**config.mk**
```make
export PLATFORM = ihp-sg13g2
export DESIGN_NAME = tof_pll_cfg_ctrl
export DESIGN_NICKNAME = d
export VERILOG_FILES = /design/src/rtl/tof_pll_cfg_ctrl.sv
export SDC_FILE = /design/constraint.sdc
export NUM_CORES = 1
export LEC_CHECK = 0
export BUFFER_PORTS_ARGS = -buffer_cell sg13g2_buf_2
export CELL_PAD_IN_SITES_DETAIL_PLACEMENT = 0
export CELL_PAD_IN_SITES_GLOBAL_PLACEMENT = 2
export CORE_MARGIN = 22
export CORE_UTILIZATION = 37
export CTS_CLUSTER_SIZE = 6
export DETAILED_ROUTE_END_ITERATION = 16
export GPL_TIMING_DRIVEN = 0
export PLACE_DENSITY = 0.77
export SYNTH_ARGS = -nofsm -noshare
export SYNTH_HDL_FRONTEND = slang
export SYNTH_SLANG_ARGS = --single-unit
export TNS_END_PERCENT = 20
```
**constraint.sdc**
```tcl
create_clock -name clk_i -period 2.1 [get_ports clk_i]
set_clock_uncertainty 0.05 [all_clocks]
set_input_delay 0.21 -clock clk_i [delete_from_list [all_inputs] [get_ports clk_i]]
set_output_delay 0.21 -clock clk_i [all_outputs]
set_load 0.005 [all_outputs]
```
**src/rtl/tof_pll_cfg_ctrl.sv**
```systemverilog
// tof_pll_cfg_ctrl: programs the TOF clock PLL over SCLK/SDIN/LOAD and supervises lock; define TOF_PLL_AUTO_RELOCK_EN to reprogram automatically on lock loss
module tof_pll_cfg_ctrl #(
  parameter int unsigned SCLK_DIV     = 4,
  parameter int unsigned PWR_WAIT     = 1000,
  parameter int unsigned LOCK_TIMEOUT = 100000,
  parameter int unsigned LOCK_FILTER  = 16,
  parameter int unsigned MAX_RETRY    = 3,
  parameter logic [23:0] INIT_0       = 24'h34002D,
  parameter logic [23:0] INIT_1       = 24'h0481A4,
  parameter logic [23:0] INIT_2       = 24'h002C0A
) (
  input  logic        clk_i,
  input  logic        rst_i,
  output logic        pll_sclk_o,
  output logic        pll_sdin_o,
  output logic        pll_load_o,
  input  logic        pll_lock_i,
  input  logic        wr_req_i,
  input  logic [23:0] wr_data_i,
  output logic        wr_ack_o,
  output logic        busy_o,
  output logic        ready_o,
  output logic        fail_o,
  output logic        lock_lost_o,
  output logic [1:0]  retry_cnt_o
);
  typedef enum logic [2:0] {PWR, SHIFT, LOAD, GAP, LOCKW, READY, FAIL} state_t;
  state_t state_q, state_d;
  logic [31:0] cnt_q, cnt_d, filt_q, filt_d;
  logic [23:0] sr_q, sr_d;
  logic [4:0] bit_q, bit_d;
  logic [1:0] idx_q, idx_d, retry_q, retry_d, sync_q, sync_d;
  logic rt_q, rt_d;
  logic sclk_q, sclk_d, sdin_q, sdin_d, load_q, load_d, ack_q, ack_d;
  logic busy_q, busy_d, ready_q, ready_d, fail_q, fail_d, lost_q, lost_d;
  logic lock_s, idle, relock, accept;

  assign lock_s = sync_q[1];
  assign idle   = state_q == READY || state_q == FAIL;
`ifdef TOF_PLL_AUTO_RELOCK_EN
  assign relock = state_q == READY && !lock_s;
`else
  assign relock = 1'b0;
`endif
  assign accept = idle && wr_req_i && !relock;

  assign pll_sclk_o  = sclk_q;
  assign pll_sdin_o  = sdin_q;
  assign pll_load_o  = load_q;
  assign wr_ack_o    = ack_q;
  assign busy_o      = busy_q;
  assign ready_o     = ready_q;
  assign fail_o      = fail_q;
  assign lock_lost_o = lost_q;
  assign retry_cnt_o = retry_q;

  // state, datapath and registered outputs; reset returns to the power-up wait
  always_ff @(posedge clk_i) begin
    if (rst_i) begin
      state_q <= PWR;
      cnt_q   <= '0;
      filt_q  <= '0;
      sr_q    <= '0;
      bit_q   <= '0;
      idx_q   <= '0;
      retry_q <= '0;
      sync_q  <= '0;
      rt_q    <= 1'b0;
      sclk_q  <= 1'b0;
      sdin_q  <= 1'b0;
      load_q  <= 1'b0;
      ack_q   <= 1'b0;
      busy_q  <= 1'b1;
      ready_q <= 1'b0;
      fail_q  <= 1'b0;
      lost_q  <= 1'b0;
    end else begin
      state_q <= state_d;
      cnt_q   <= cnt_d;
      filt_q  <= filt_d;
      sr_q    <= sr_d;
      bit_q   <= bit_d;
      idx_q   <= idx_d;
      retry_q <= retry_d;
      sync_q  <= sync_d;
      rt_q    <= rt_d;
      sclk_q  <= sclk_d;
      sdin_q  <= sdin_d;
      load_q  <= load_d;
      ack_q   <= ack_d;
      busy_q  <= busy_d;
      ready_q <= ready_d;
      fail_q  <= fail_d;
      lost_q  <= lost_d;
    end
  end

  // sequencing: bit and word timing, lock qualification, retries and write arbitration
  always_comb begin
    state_d = state_q;
    cnt_d   = cnt_q + 32'd1;
    filt_d  = '0;
    sr_d    = sr_q;
    bit_d   = bit_q;
    idx_d   = idx_q;
    retry_d = retry_q;
    rt_d    = rt_q;
    sync_d  = {sync_q[0], pll_lock_i};
    case (state_q)
      PWR: if (cnt_q == PWR_WAIT - 1) begin
        state_d = SHIFT;
        cnt_d   = '0;
        sr_d    = INIT_0;
        idx_d   = '0;
        bit_d   = '0;
      end
      SHIFT: if (cnt_q == 2 * SCLK_DIV - 1) begin
        cnt_d = '0;
        sr_d  = {sr_q[22:0], 1'b0};
        bit_d = bit_q + 5'd1;
        if (bit_q == 5'd23) state_d = LOAD;
      end
      LOAD: if (cnt_q == 2 * SCLK_DIV - 1) begin
        cnt_d   = '0;
        state_d = GAP;
      end
      GAP: if (cnt_q == SCLK_DIV - 1) begin
        cnt_d = '0;
        bit_d = '0;
        if (!rt_q && idx_q != 2'd2) begin
          state_d = SHIFT;
          idx_d   = idx_q + 2'd1;
          sr_d    = idx_q == 2'd0 ? INIT_1 : INIT_2;
        end else state_d = LOCKW;
      end
      LOCKW: begin
        filt_d = lock_s ? filt_q + 32'd1 : '0;
        if (filt_d == LOCK_FILTER) begin
          state_d = READY;
          retry_d = '0;
          rt_d    = 1'b0;
        end else if (cnt_d == LOCK_TIMEOUT) begin
          cnt_d = '0;
          if (!rt_q && {30'd0, retry_q} < MAX_RETRY) begin
            state_d = SHIFT;
            retry_d = retry_q + 2'd1;
            idx_d   = '0;
            sr_d    = INIT_0;
          end else begin
            state_d = FAIL;
            rt_d    = 1'b0;
          end
        end
      end
      default: begin
        cnt_d = '0;
        if (relock) begin
          state_d = SHIFT;
          retry_d = '0;
          idx_d   = '0;
          sr_d    = INIT_0;
          bit_d   = '0;
          rt_d    = 1'b0;
        end else if (accept) begin
          state_d = SHIFT;
          retry_d = '0;
          sr_d    = wr_data_i;
          bit_d   = '0;
          rt_d    = 1'b1;
        end
      end
    endcase
  end

  // pin and status values decoded from the upcoming state so every output is a flop
  always_comb begin
    sclk_d  = state_d == SHIFT && cnt_d >= SCLK_DIV;
    sdin_d  = state_d == SHIFT && sr_d[23];
    load_d  = state_d == LOAD && cnt_d >= SCLK_DIV;
    ack_d   = accept;
    busy_d  = state_d != READY && state_d != FAIL;
    ready_d = state_d == READY && (state_q != READY || (ready_q && lock_s));
    fail_d  = state_d == FAIL;
    lost_d  = lost_q || (state_q == READY && !lock_s);
  end
endmodule

```
== Word-level counts from Yosys, hierarchy flattened ==
Index checks and enable logic that the tools add are counted.
W data, S select, Z words.
Word-level totals
  bits in registers: 111
  bits of input ports: 28
  output and inout port bits: 10
  logic and storage cells: 139
Operators by class
  add/sub/neg operators: 5
  magnitude comparators: 2
  eq/ne operators: 30
  mux-type cells: 50
  bitwise gates (word level): 4
  reductions and logical operators: 30
Operators with widths (number)
  $mux W24: 8
  $mux W32: 6
  $pmux W32 S4: 1
  $pmux W24 S5: 1
  $add A32 B1 Y32 const B: 2
  $eq A32 B10 Y1 const B: 1
  $eq A32 B17 Y1 const B: 1
  $eq A32 B2 Y1 const B: 1
  $eq A32 B3 Y1 const B: 1
  $eq A32 B5 Y1 const B: 1
  $ge A32 B3 Y1 const B: 1
  $mux W3: 10
  $mux W2: 10
  $mux W5: 4
  $pmux W5 S4: 1
  $mux W19: 1
  $ne A3 B3 Y1 const B: 6
  $ne A2 B2 Y1 const B: 8
  $eq A3 B3 Y1 const B: 5
  $pmux W3 S5: 1
  $logic_and A1 B1 Y1: 10
  $eq A3 B2 Y1 const B: 3
  $reduce_and A9 Y1: 1
  $reduce_and A4 Y1: 2
  22 further kinds: 35

== Logic depth before layout (Yosys ltp) ==
Gate-level depths: netlist of the first run.
  depth in word-level cells: 8
  depth in mapped cells: 12
  mapped depth without buffers: 8

== Worst setup path before layout of the first run ==
OpenSTA, ideal clock, no wires.
  path type: reg2reg
  start: register cnt_q[2]
  end: register sr_q[3]
  setup time: 139 ps
  arrival time: 1849 ps
  data required time: 1911 ps
  setup slack: 62 ps
  cell stages (with the launch flop): 13
  path buffers: 4
  period minus slack after synthesis: 2038 ps
  path through: dfrbpq_1 buf_8 nand4_1 buf_4 nor3_2 nand4_1 a221oi_1 buf_2 nand4_1 a221oi_1 buf_4 nand2_2 a221oi_1
On the way
  cells in the longest elaborated chain, start to end: 4
  elaborated cells between the ends (all ways): 10
  classes of those cells: 1 x add/sub; 8 x eq/ne; 1 x reduce/logical
Ends and longest elaborated chain
  start: declaration: RTL line 29  | logic [31:0] cnt_q, cnt_d, filt_q, filt_d;
  start signal: assignment: RTL line 79  | cnt_q <= cnt_d;
  $add A32 B1 Y32: RTL line 101  | cnt_d = cnt_q + 32'd1;
  $eq A32 B17 Y1: RTL line 142  | end else if (cnt_d == LOCK_TIMEOUT) begin
  $ne A2 B2 Y1 (no source line)
  $reduce_and A9 Y1 (no source line) (*)
  end signal: assignment: RTL line 81  | sr_q <= sr_d;
  end: declaration: RTL line 30  | logic [23:0] sr_q, sr_d;
Mark *: on every way between the ends. The rest lies on a longest branch, timed or not.
A chain may end at the register's enable or synchronous reset.

== Worst setup path in the final report of the first run ==
  start: register cnt_q[2]
  end: register sr_q[9]
The elaborated chain is that of the path after synthesis.

==> impl_metrics.csv, run 1 <==
group,metric,value,unit
finish,multiInputGateArea,5980,um^2
setup_path,cp-start-kind,"flip-flop",
clock_tree,cts_buffers,17,
logic_synthesis,netlist_instances,766,
logic_synthesis,ys_warn_count,1,
timing,setup_viol,32,
timing,finalHoldViolations,0,
power,leakage,1130,nW
logic_synthesis,synthDistinctLibCells,34,
flow_run,drv_cap,0,
logic_synthesis,synth_area_leaders,"dfrbpq_1 45%, nor2_1 5.3%, xnor2_1 4.1%, xor2_1 4.1%, nand2_1 3.4%",
placement,dp_hpwl,19.9,mm
clock_tree,cts_buffer_depth,2,
timing,setup_ws,-0.186,ns
power,powerDensity,320,nW/um^2
floorplan,die_h,224,um
setup_path,worstPathCellList,"buf_8 -> nand4_1 -> buf_4 -> buf_8 -> nor4_2 -> a22oi_1 -> a221oi_1 -> buf_2 -> nand4_1 -> a221oi_1 -> buf_4 -> buf_8 -> buf_1 -> buf_8 -> a21o_1 -> a21oi_1",
finish,n_antenna_cell,0,
finish,fill_cells,1957,
logic_synthesis,avgSynthCellArea,15.7,um^2
finish,register_area,5450,um^2
floorplan,core,32000,um^2
worst_hold_path,min_path_type,"in -> reg",
setup_path,regToRegStartpoint,"cnt_q[2]",
timing,rsz0062_at_grt,"yes",
placement,gp_congestion,0.508,
setup_path,critical_path_buf_inv_count,8,
finish,nets,1045,
setup_path,crit_type,"reg -> reg",
timing,final_max_slew_viol_count,0,
worst_hold_path,hold_path_depth,3,
timing,fin_crit,2.29,ns
run_status,status,"finished, violations left",
run_status,violations,"fanout limit, setup timing",
setup_path,cpMostUsedCell,"buf_8",
clock_tree,clk-insertion-delay-late,0.31,ns
floorplan,die-area,50300,um^2
logic_synthesis,synth_flop_cell,"dfrbpq_1",
floorplan,num_rows,47,
power,totalPowerFinal,4.77,mW
setup_path,crit_path_end_kind,"flip-flop",
global_route,first_global_vias,6196,
clock_tree,cts-root-buf,"buf_8",
floorplan,die_w,224,um
setup_path,r2r_cells,16,
setup_path,crit_path_start,"cnt_q[2]",
floorplan,tap_cells,0,
finish,area_growth,24.2,%
detailed_routing,first_pass_iters,4,
timing,fin_tns_setup,-3.34,ns
clock_tree,htree_levels,4,
detailed_routing,drcViolationCount,0,
setup_path,path_max_fanout,8,
clock_tree,cts_tree,"done",
logic_synthesis,syn-cell-area,12000,um^2
finish,final_layout_size_suffix_gt1_frac,0.143,
global_route,grt_max_degree,17,
worst_hold_path,hp-start,"wr_data_i[0]",
setup_path,slowest_delay,0.23,ns
global_route,grt_pass1_wl,41.3,mm
global_route,track_usage,0.0705,
detailed_routing,dr.first_iter.drc_count,256,
timing,drv_fanout,1,
floorplan,io_pins,38,
logic_synthesis,synth_most_common_cell,"dfrbpq_1",
timing,fmax,438,MHz
power,ir_worst_vdd,0.0148,V
clock_tree,clk_pin_slew_worst_paths,0.03,ns
logic_synthesis,synth_top_area_frac,0.452,
global_route,grt_overflow,0,
detailed_routing,wl,26.1,mm
placement,port_buffers,37,
setup_path,crit_arrival,2.41,ns
setup_path,required,2.23,ns
placement,place_ws,-0.967,ns
timing,fin_crit_sh,1.09,
logic_synthesis,yosys-top-cells-count,"111 x dfrbpq_1, 88 x nor2_1, 56 x nand2_1, 41 x a21oi_1, 41 x inv_1",
logic_synthesis,synth_largest_area_cell,"dfrbpq_1",
logic_synthesis,synth-seq-cells,111,
detailed_routing,ant_nets,0,
global_route,antenna_found_initial,0,
floorplan,start_util,0.376,
clock_tree,cts_sinks,111,
setup_path,slowest_stage,"a221oi_1",
timing,slew_headroom,0.793,
detailed_routing,wl_per_cell,25.7,um
setup_path,path_delay_family,"buffers and inverters",
logic_synthesis,yosysSeqAreaShare,0.452,
detailed_routing,vias,5927,
timing,tightest_slew,0.520,ns
detailed_routing,vias_per_cell,5.83,
timing,holdWs,0.0398,ns
setup_path,cp.depth,16,
==> path summary, 6_finish.rpt <==
| kind | end | slack [ns] |
|---|---|---|
| worst min register to register | sync_q[1] | 0.21 |
| worst max-delay path | sr_q[9] | -0.19 |
| worst min-delay path | sr_q[0] | 0.04 |
| worst max register to register | sr_q[9] | -0.19 |
==> sequential cells by signal (all words and copies together) (netlist names) <==
name / count
bit_q: 5
busy_o: 1
cnt_q: 32
fail_o: 1
filt_q: 32
idx_q: 2
lock_lost_o: 1
pll_load_o: 1
pll_sclk_o: 1
pll_sdin_o: 1
ready_o: 1
retry_cnt_o: 2
rt_q: 1
sr_q: 24
state_q: 3
sync_q: 2
wr_ack_o: 1
==> report_power, final <==
group          switching (mW)  total, mW  internal (mW)
sequential            0.00355       2.87           2.87
combinational          0.0947      0.148         0.0529
clock                   0.610       1.75           1.14
total                   0.708       4.77           4.07
==> logic make-up (layout without fill, tap and decap cells) <==
group	count (synthesis)	count (layout)	share of synthesized area
and+or+nand+nor	345	345	0.271
AOI/OAI and AO/OA	137	137	0.125
DFF	111	111	0.452
buffers and inverters	100	240	0.0640
xor gates and xnor gates	68	68	0.0821
muxes	4	4	0.00603
other	1	111	0.000603
==> cells in the final DEF (no fill, tap or decap), drive strengths merged, types with 17 or more instances in the layout <==
cell type	Yosys	routed
a21o	23	23
a21oi	41	41
a221oi	24	24
a22oi	23	23
and2	17	17
buf	59	197
dfrbpq	111	111
inv	41	42
nand2	57	57
nand3	34	34
nand4	31	31
nor2	88	88
nor3	27	27
nor4	21	21
o21ai	26	26
tiehi	1	111
xnor2	34	34
xor2	34	34
==> worst min-delay path: stages <==
cell and delay, ns:
buf_2 0.06, nand2_1 0.03, a221oi_1 0.06
==> through the flow <==
step	instances	util	area, um^2
after floorplan	876	-	12800
after global placement	913	0.412	13200
after global routing	1016	0.467	14900
after CTS	1001	0.460	14700
final	1016	0.467	14900
after detailed placement	941	0.418	13400
==> metal layers <==
layer / GRT usage / routed length, um / vias to the layer above
Metal5: 0 / 2 / -
Metal4: 0.00235 / 695 / 2
Metal3: 0.114 / 11600 / 99
Metal2: 0.172 / 13800 / 2658
Metal1: - / - / 3168
==> repair_timing <==
action	4_1_cts	5_1_grt
gates resized for setup	46	36
setup endpoints to repair	46	49
setup buffers	43	29
hold buffers	1	0
pin swaps	31	34
hold endpoints to repair	1	0
==> area by class of cell <==
cell class,count,area share
sequential,111,0.365
clock inverter,1,0.000364
timing repair buffer,130,0.0821
tie,111,0.0539
buffer,51,0.0334
inverter,41,0.0149
clock buffer,17,0.0502
multi-input combinational,554,0.400
Note: power is estimated with default switching activity, not from simulation.
==> run 2: changes to the inputs <==
--- a/config.mk
+++ b/config.mk
@@ -14,6 +14,7 @@
 export DETAILED_ROUTE_END_ITERATION = 16
 export GPL_TIMING_DRIVEN = 0
 export PLACE_DENSITY = 0.77
+export SKIP_CTS_REPAIR_TIMING = 1
 export SYNTH_ARGS = -nofsm -noshare
 export SYNTH_HDL_FRONTEND = slang
 export SYNTH_SLANG_ARGS = --single-unit
==> run 2 against run 1 <==
The run still ends with fanout limit, setup timing unresolved. Critical path type unchanged. Clock power is essentially flat. Final cell count shrank 2.1%. Sequential power is essentially flat. Via count shrank 0.88%. Critical path depth shrank 1. Critical endpoint unchanged.
==> impl_metrics.csv, run 2 (synthesis gave the netlist of run 1 again) <==
group,metric,value,unit
global_route,antenna_found_initial,0,
floorplan,start_util,0.376,
clock_tree,cts-root-buf,"buf_8",
timing,finalHoldViolations,0,
finish,register_area,5440,um^2
global_route,first_global_vias,5945,
placement,place_area,13400,um^2
floorplan,tap_cells,0,
finish,n_antenna_cell,0,
detailed_routing,dr.first_iter.drc_count,240,
detailed_routing,drcViolationCount,0,
flow_run,drv_cap,0,
detailed_routing,highest_layer,"Metal4",
floorplan,die_h,224,um
floorplan,die_w,224,um
detailed_routing,vias,5875,
detailed_routing,wl_metal3,11.5,mm
finish,nets,1024,
setup_path,cp-start-kind,"flip-flop",
clock_tree,clk-insertion-delay-late,0.31,ns
timing,fin_crit_sh,1.16,
finish,multiInputGateArea,5920,um^2
global_route,track_usage,0.0681,
worst_hold_path,min_path_type,"in -> reg",
clock_tree,htree_levels,4,
global_route,grt_overflow,0,
clock_tree,cts_tree,"done",
detailed_routing,ant_nets,0,
timing,fin_crit,2.43,ns
timing,setup_viol,35,
setup_path,crit_path_end_kind,"flip-flop",
floorplan,core,32000,um^2
placement,port_buffers,37,
detailed_routing,dr_wl_metal4,631,um
finish,area_growth,22.5,%
placement,dp_hpwl,19.9,mm
timing,slew_headroom,0.796,
setup_path,path_max_fanout,8,
clock_tree,clk_pin_slew_worst_paths,0.03,ns
clock_tree,cts_buffers,17,
power,powerDensity,324,nW/um^2
placement,gp_congestion,0.508,
power,leakage,1130,nW
finish,final_layout_size_suffix_gt1_frac,0.122,
setup_path,regToRegStartpoint,"cnt_q[8]",
finish,postLayoutCellArea,14700,um^2
finish,layout_commonest_cell,"tiehi",
timing,setup_ws,-0.331,ns
detailed_routing,first_pass_iters,4,
timing,rsz0062_at_grt,"yes",
run_status,violations,"fanout limit, setup timing",
timing,fmax,411,MHz
floorplan,io_pins,38,
power,ir_worst_vdd,0.0142,V
setup_path,crit_path_start,"cnt_q[8]",
detailed_routing,wl,25.6,mm
detailed_routing,wl_per_cell,25.7,um
timing,holdWs,0.0396,ns
finish,final_cell_mix,"111 x tiehi, 109 x dfrbpq_1, 88 x nor2_1, 83 x buf_1, 57 x buf_2",
floorplan,num_rows,47,
setup_path,required,2.23,ns
setup_path,crit_arrival,2.56,ns
detailed_routing,vias_per_cell,5.90,
finish,top_regs,"cnt_q (32), filt_q (32), sr_q (24)",
worst_hold_path,hp-start,"wr_data_i[0]",
run_status,status,"finished, violations left",
timing,drv_fanout,1,
global_route,grt_pass1_wl,39.9,mm
clock_tree,cts_buffer_depth,2,
setup_path,crit_type,"reg -> reg",
finish,fill_cells,1981,
global_route,grt_max_degree,17,
timing,final_max_slew_viol_count,0,
clock_tree,cts_sinks,111,
detailed_routing,drt-metal2-wl,13.4,mm
timing,tightest_slew,0.512,ns
floorplan,die-area,50300,um^2
[run 2: cell types whose count changed in the layout (fill, tap and decap cells not counted), sizes merged]
cell and delta:
buf -21
[run 2: where the power goes]
part	internal (mW)	total (mW)	switching [mW]
Combinational	0.0489	0.144	0.0953
Sequential	2.87	2.87	0.00278
Clock	1.14	1.76	0.611
Total	4.06	4.77	0.709
[run 2: cell type report]
class                   instances  share of cell area
plain buffers                  59              0.0395
clock buffers                  17              0.0509
clock inverters                 1            0.000369
inverters                      41              0.0151
multi-input cells             554               0.402
flip-flops and latches        111               0.369
tie cells                     111              0.0547
repair buffers                101              0.0681
[run 2: final timing paths]
path / to / slack, ns / cells past startpoint
min: sr_q[0] / 0.04 / 3
min reg2reg: sync_q[1] / 0.21 / 1
max: sr_q[9] / -0.33 / 15
max reg2reg: sr_q[9] / -0.33 / 15
[run 2: per-layer routing]
layer / vias to the layer above / track usage
Metal5: - / 0
Metal2: 2664 / 0.166
Metal3: 86 / 0.111
Metal1: 3125 / -
Metal4: 0 / 0.000696
[run 2: stage by stage]
stage          utilization  power [mW]  setup WS (ns)  instances  TNS (ns)
4_1_cts              0.442        4.81         -0.996        959    -29.15
3_3_place_gp         0.412        3.03         -0.490        913    -13.30
3_5_place_dp         0.418        3.03         -0.967        941    -27.98
5_1_grt              0.461        4.91         -0.511        995    -14.50
2_1_floorplan            -        2.98         0.0619        876         0
6_report             0.461        4.77         -0.331        995     -7.18
[run 2: critical path, cell delays in order (launching register included)]
cell and delay [ns]:
dfrbpq_1 0.17, buf_2 0.09, buf_1 0.16, nand4_1 0.21
nor4_2 0.21, a22oi_1 0.13, a221oi_1 0.13, buf_4 0.16
nand4_1 0.16, a221oi_1 0.25, buf_4 0.18, buf_16 0.08
buf_2 0.08, buf_16 0.08, a21o_1 0.10, a21oi_1 0.06
==> run 3: changes to the inputs <==
--- a/config.mk
+++ b/config.mk
@@ -14,6 +14,7 @@
 export DETAILED_ROUTE_END_ITERATION = 16
 export GPL_TIMING_DRIVEN = 0
 export PLACE_DENSITY = 0.77
+export RECOVER_POWER = 25
 export SKIP_CTS_REPAIR_TIMING = 1
 export SYNTH_ARGS = -nofsm -noshare
 export SYNTH_HDL_FRONTEND = slang
==> run 3 against run 2 <==
The flow still finishes with violations (fanout limit, setup timing). Sequential share of layout area up 0.059 points. Clock-buffer cell count did not move. Fmax shrank 0.79%. Critical path type unchanged. Combinational power barely moved. Cell area fell by 0.16%. Highest routed layer is now Metal5. Die area unchanged. Utilization is 0.074 points lower. Critical path depth up 2. Power about the same. First-iteration DRC count shrank 4.2%. Critical endpoint unchanged.
==> impl_metrics.csv, run 3 (synthesis gave the netlist of run 1 again) <==
group,metric,value,unit
run_status,status,"finished, violations left",
run_status,violations,"fanout limit, setup timing",
timing,rsz0062_at_grt,"yes",
power,p_switching,0.708,mW
global_route,antenna_found_initial,0,
floorplan,tap_cells,0,
clock_tree,cts_sinks,111,
placement,port_buffers,37,
finish,final_layout_size_suffix_gt1_frac,0.110,
power,powerDensity,324,nW/um^2
finish,register_area,5440,um^2
detailed_routing,vias,5843,
clock_tree,clk_pin_slew_worst_paths,0.03,ns
placement,place_ws,-0.967,ns
timing,finalHoldViolations,0,
placement,placed_cells,941,
setup_path,cp-start-kind,"flip-flop",
worst_hold_path,min_path_type,"in -> reg",
floorplan,num_rows,47,
setup_path,path_max_fanout,8,
power,leakage,1130,nW
global_route,grt_overflow,0,
finish,fill_cells,1985,
global_route,first_global_vias,5945,
setup_path,crit_path_start,"cnt_q[2]",
clock_tree,clk-insertion-delay-late,0.31,ns
clock_tree,cts-root-buf,"buf_8",
power,intPower,4.06,mW
floorplan,io_pins,38,
timing,setup_viol,36,
flow_run,drv_cap,0,
timing,fin_crit_sh,1.17,
detailed_routing,wl_per_cell,25.8,um
finish,multiInputGateArea,5920,um^2
timing,setup_ws,-0.350,ns
global_route,grt_pass1_wl,39.9,mm
timing,fmax,408,MHz
power,share_comb_of_total_power,0.030,
finish,nets,1024,
detailed_routing,vias_per_cell,5.87,
setup_path,crit_arrival,2.58,ns
detailed_routing,first_pass_iters,4,
finish,instances_no_fill,995,
floorplan,core,32000,um^2
detailed_routing,ant_nets,0,
worst_hold_path,hp-start,"wr_data_i[0]",
setup_path,required,2.23,ns
floorplan,die_h,224,um
placement,gp_congestion,0.508,
power,ir_worst_vdd,0.0142,V
placement,dp_hpwl,19.9,mm
global_route,track_usage,0.0681,
timing,fin_crit,2.45,ns
setup_path,crit_path_end_kind,"flip-flop",
clock_tree,htree_levels,4,
power,power.share.sequential,0.602,
detailed_routing,dr.first_iter.drc_count,230,
timing,slew_headroom,0.778,
setup_path,crit_type,"reg -> reg",
clock_tree,cts_buffers,17,
setup_path,regToRegStartpoint,"cnt_q[2]",
floorplan,die_w,224,um
floorplan,die-area,50300,um^2
detailed_routing,wl,25.6,mm
clock_tree,cts_tree,"done",
timing,final_max_slew_viol_count,0,
finish,layout_commonest_cell,"tiehi",
timing,tightest_slew,0.557,ns
timing,drv_fanout,1,
clock_tree,cts_buffer_depth,2,
detailed_routing,drcViolationCount,0,
finish,top_regs,"cnt_q (32), filt_q (32), sr_q (24)",
floorplan,start_util,0.376,
finish,n_antenna_cell,0,
global_route,grt_max_degree,17,
finish,final_cell_mix,"111 x tiehi, 109 x dfrbpq_1, 94 x buf_1, 88 x nor2_1, 53 x nand2_1",
power,switching_share,0.148,
finish,area_growth,22.3,%
power,clkPwrFrac,0.368,
==> run 3: path summary, 6_finish.rpt <==
check / cells after the start / slack, ns / to
setup / recovery: 17 / -0.35 / sr_q[9]
hold / removal: 3 / 0.04 / sr_q[0]
setup reg to reg: 17 / -0.35 / sr_q[9]
hold reg to reg: 1 / 0.21 / sync_q[1]
==> run 3: metrics by stage <==
step | util | TNS, ns | cell area [um^2] | power [mW] | hold WS, ns
2_1_floorplan | - | 0 | 12800 | 2.98 | 0.196
3_3_place_gp | 0.412 | -13.30 | 13200 | 3.03 | 0.202
3_5_place_dp | 0.418 | -27.98 | 13400 | 3.03 | 0.204
4_1_cts | 0.442 | -29.15 | 14100 | 4.81 | -0.0272
5_1_grt | 0.460 | -14.73 | 14700 | 4.91 | 0.0216
6_report | 0.460 | -7.87 | 14700 | 4.77 | 0.0394
==> run 3: critical path: stages (launching register included) <==
cell and delay (ns):
dfrbpq_1 0.19, buf_8 0.08, buf_8 0.07, nand4_1 0.11
buf_4 0.12, buf_16 0.08, nor4_2 0.20, a22oi_1 0.13
a221oi_1 0.14, buf_4 0.17, nand4_1 0.16, a221oi_1 0.25
buf_4 0.18, buf_16 0.08, buf_2 0.08, buf_16 0.08
a21o_1 0.10, a21oi_1 0.06
==> run 3: area by class of cell <==
class / instances / share of cell area
multi-input combinational: 554 / 0.402
inverter: 41 / 0.0152
timing repair buffer: 101 / 0.0668
tie: 111 / 0.0548
clock inverter: 1 / 0.000370
sequential: 111 / 0.370
clock buffer: 17 / 0.0509
buffer: 59 / 0.0396
==> run 3: per-layer routing <==
layer | share of wire | GRT usage | routed length, um | vias to the layer above
Metal3 | 0.45 | 0.111 | 11500 | 62
Metal1 | - | - | - | 3127
Metal5 | 0.00020 | 0 | 5 | -
Metal4 | 0.013 | 0.000696 | 335 | 2
Metal2 | 0.54 | 0.166 | 13800 | 2652
==> run 3: power groups by stage <==
stage | logic [mW] | clock network (mW) | registers, mW
2_1_floorplan | 0.0822 | 0 | 2.90
3_3_place_gp | 0.127 | 0 | 2.90
3_5_place_dp | 0.134 | 0 | 2.90
4_1_cts | 0.134 | 1.81 | 2.87
5_1_grt | 0.160 | 1.88 | 2.87
6_report | 0.144 | 1.75 | 2.87
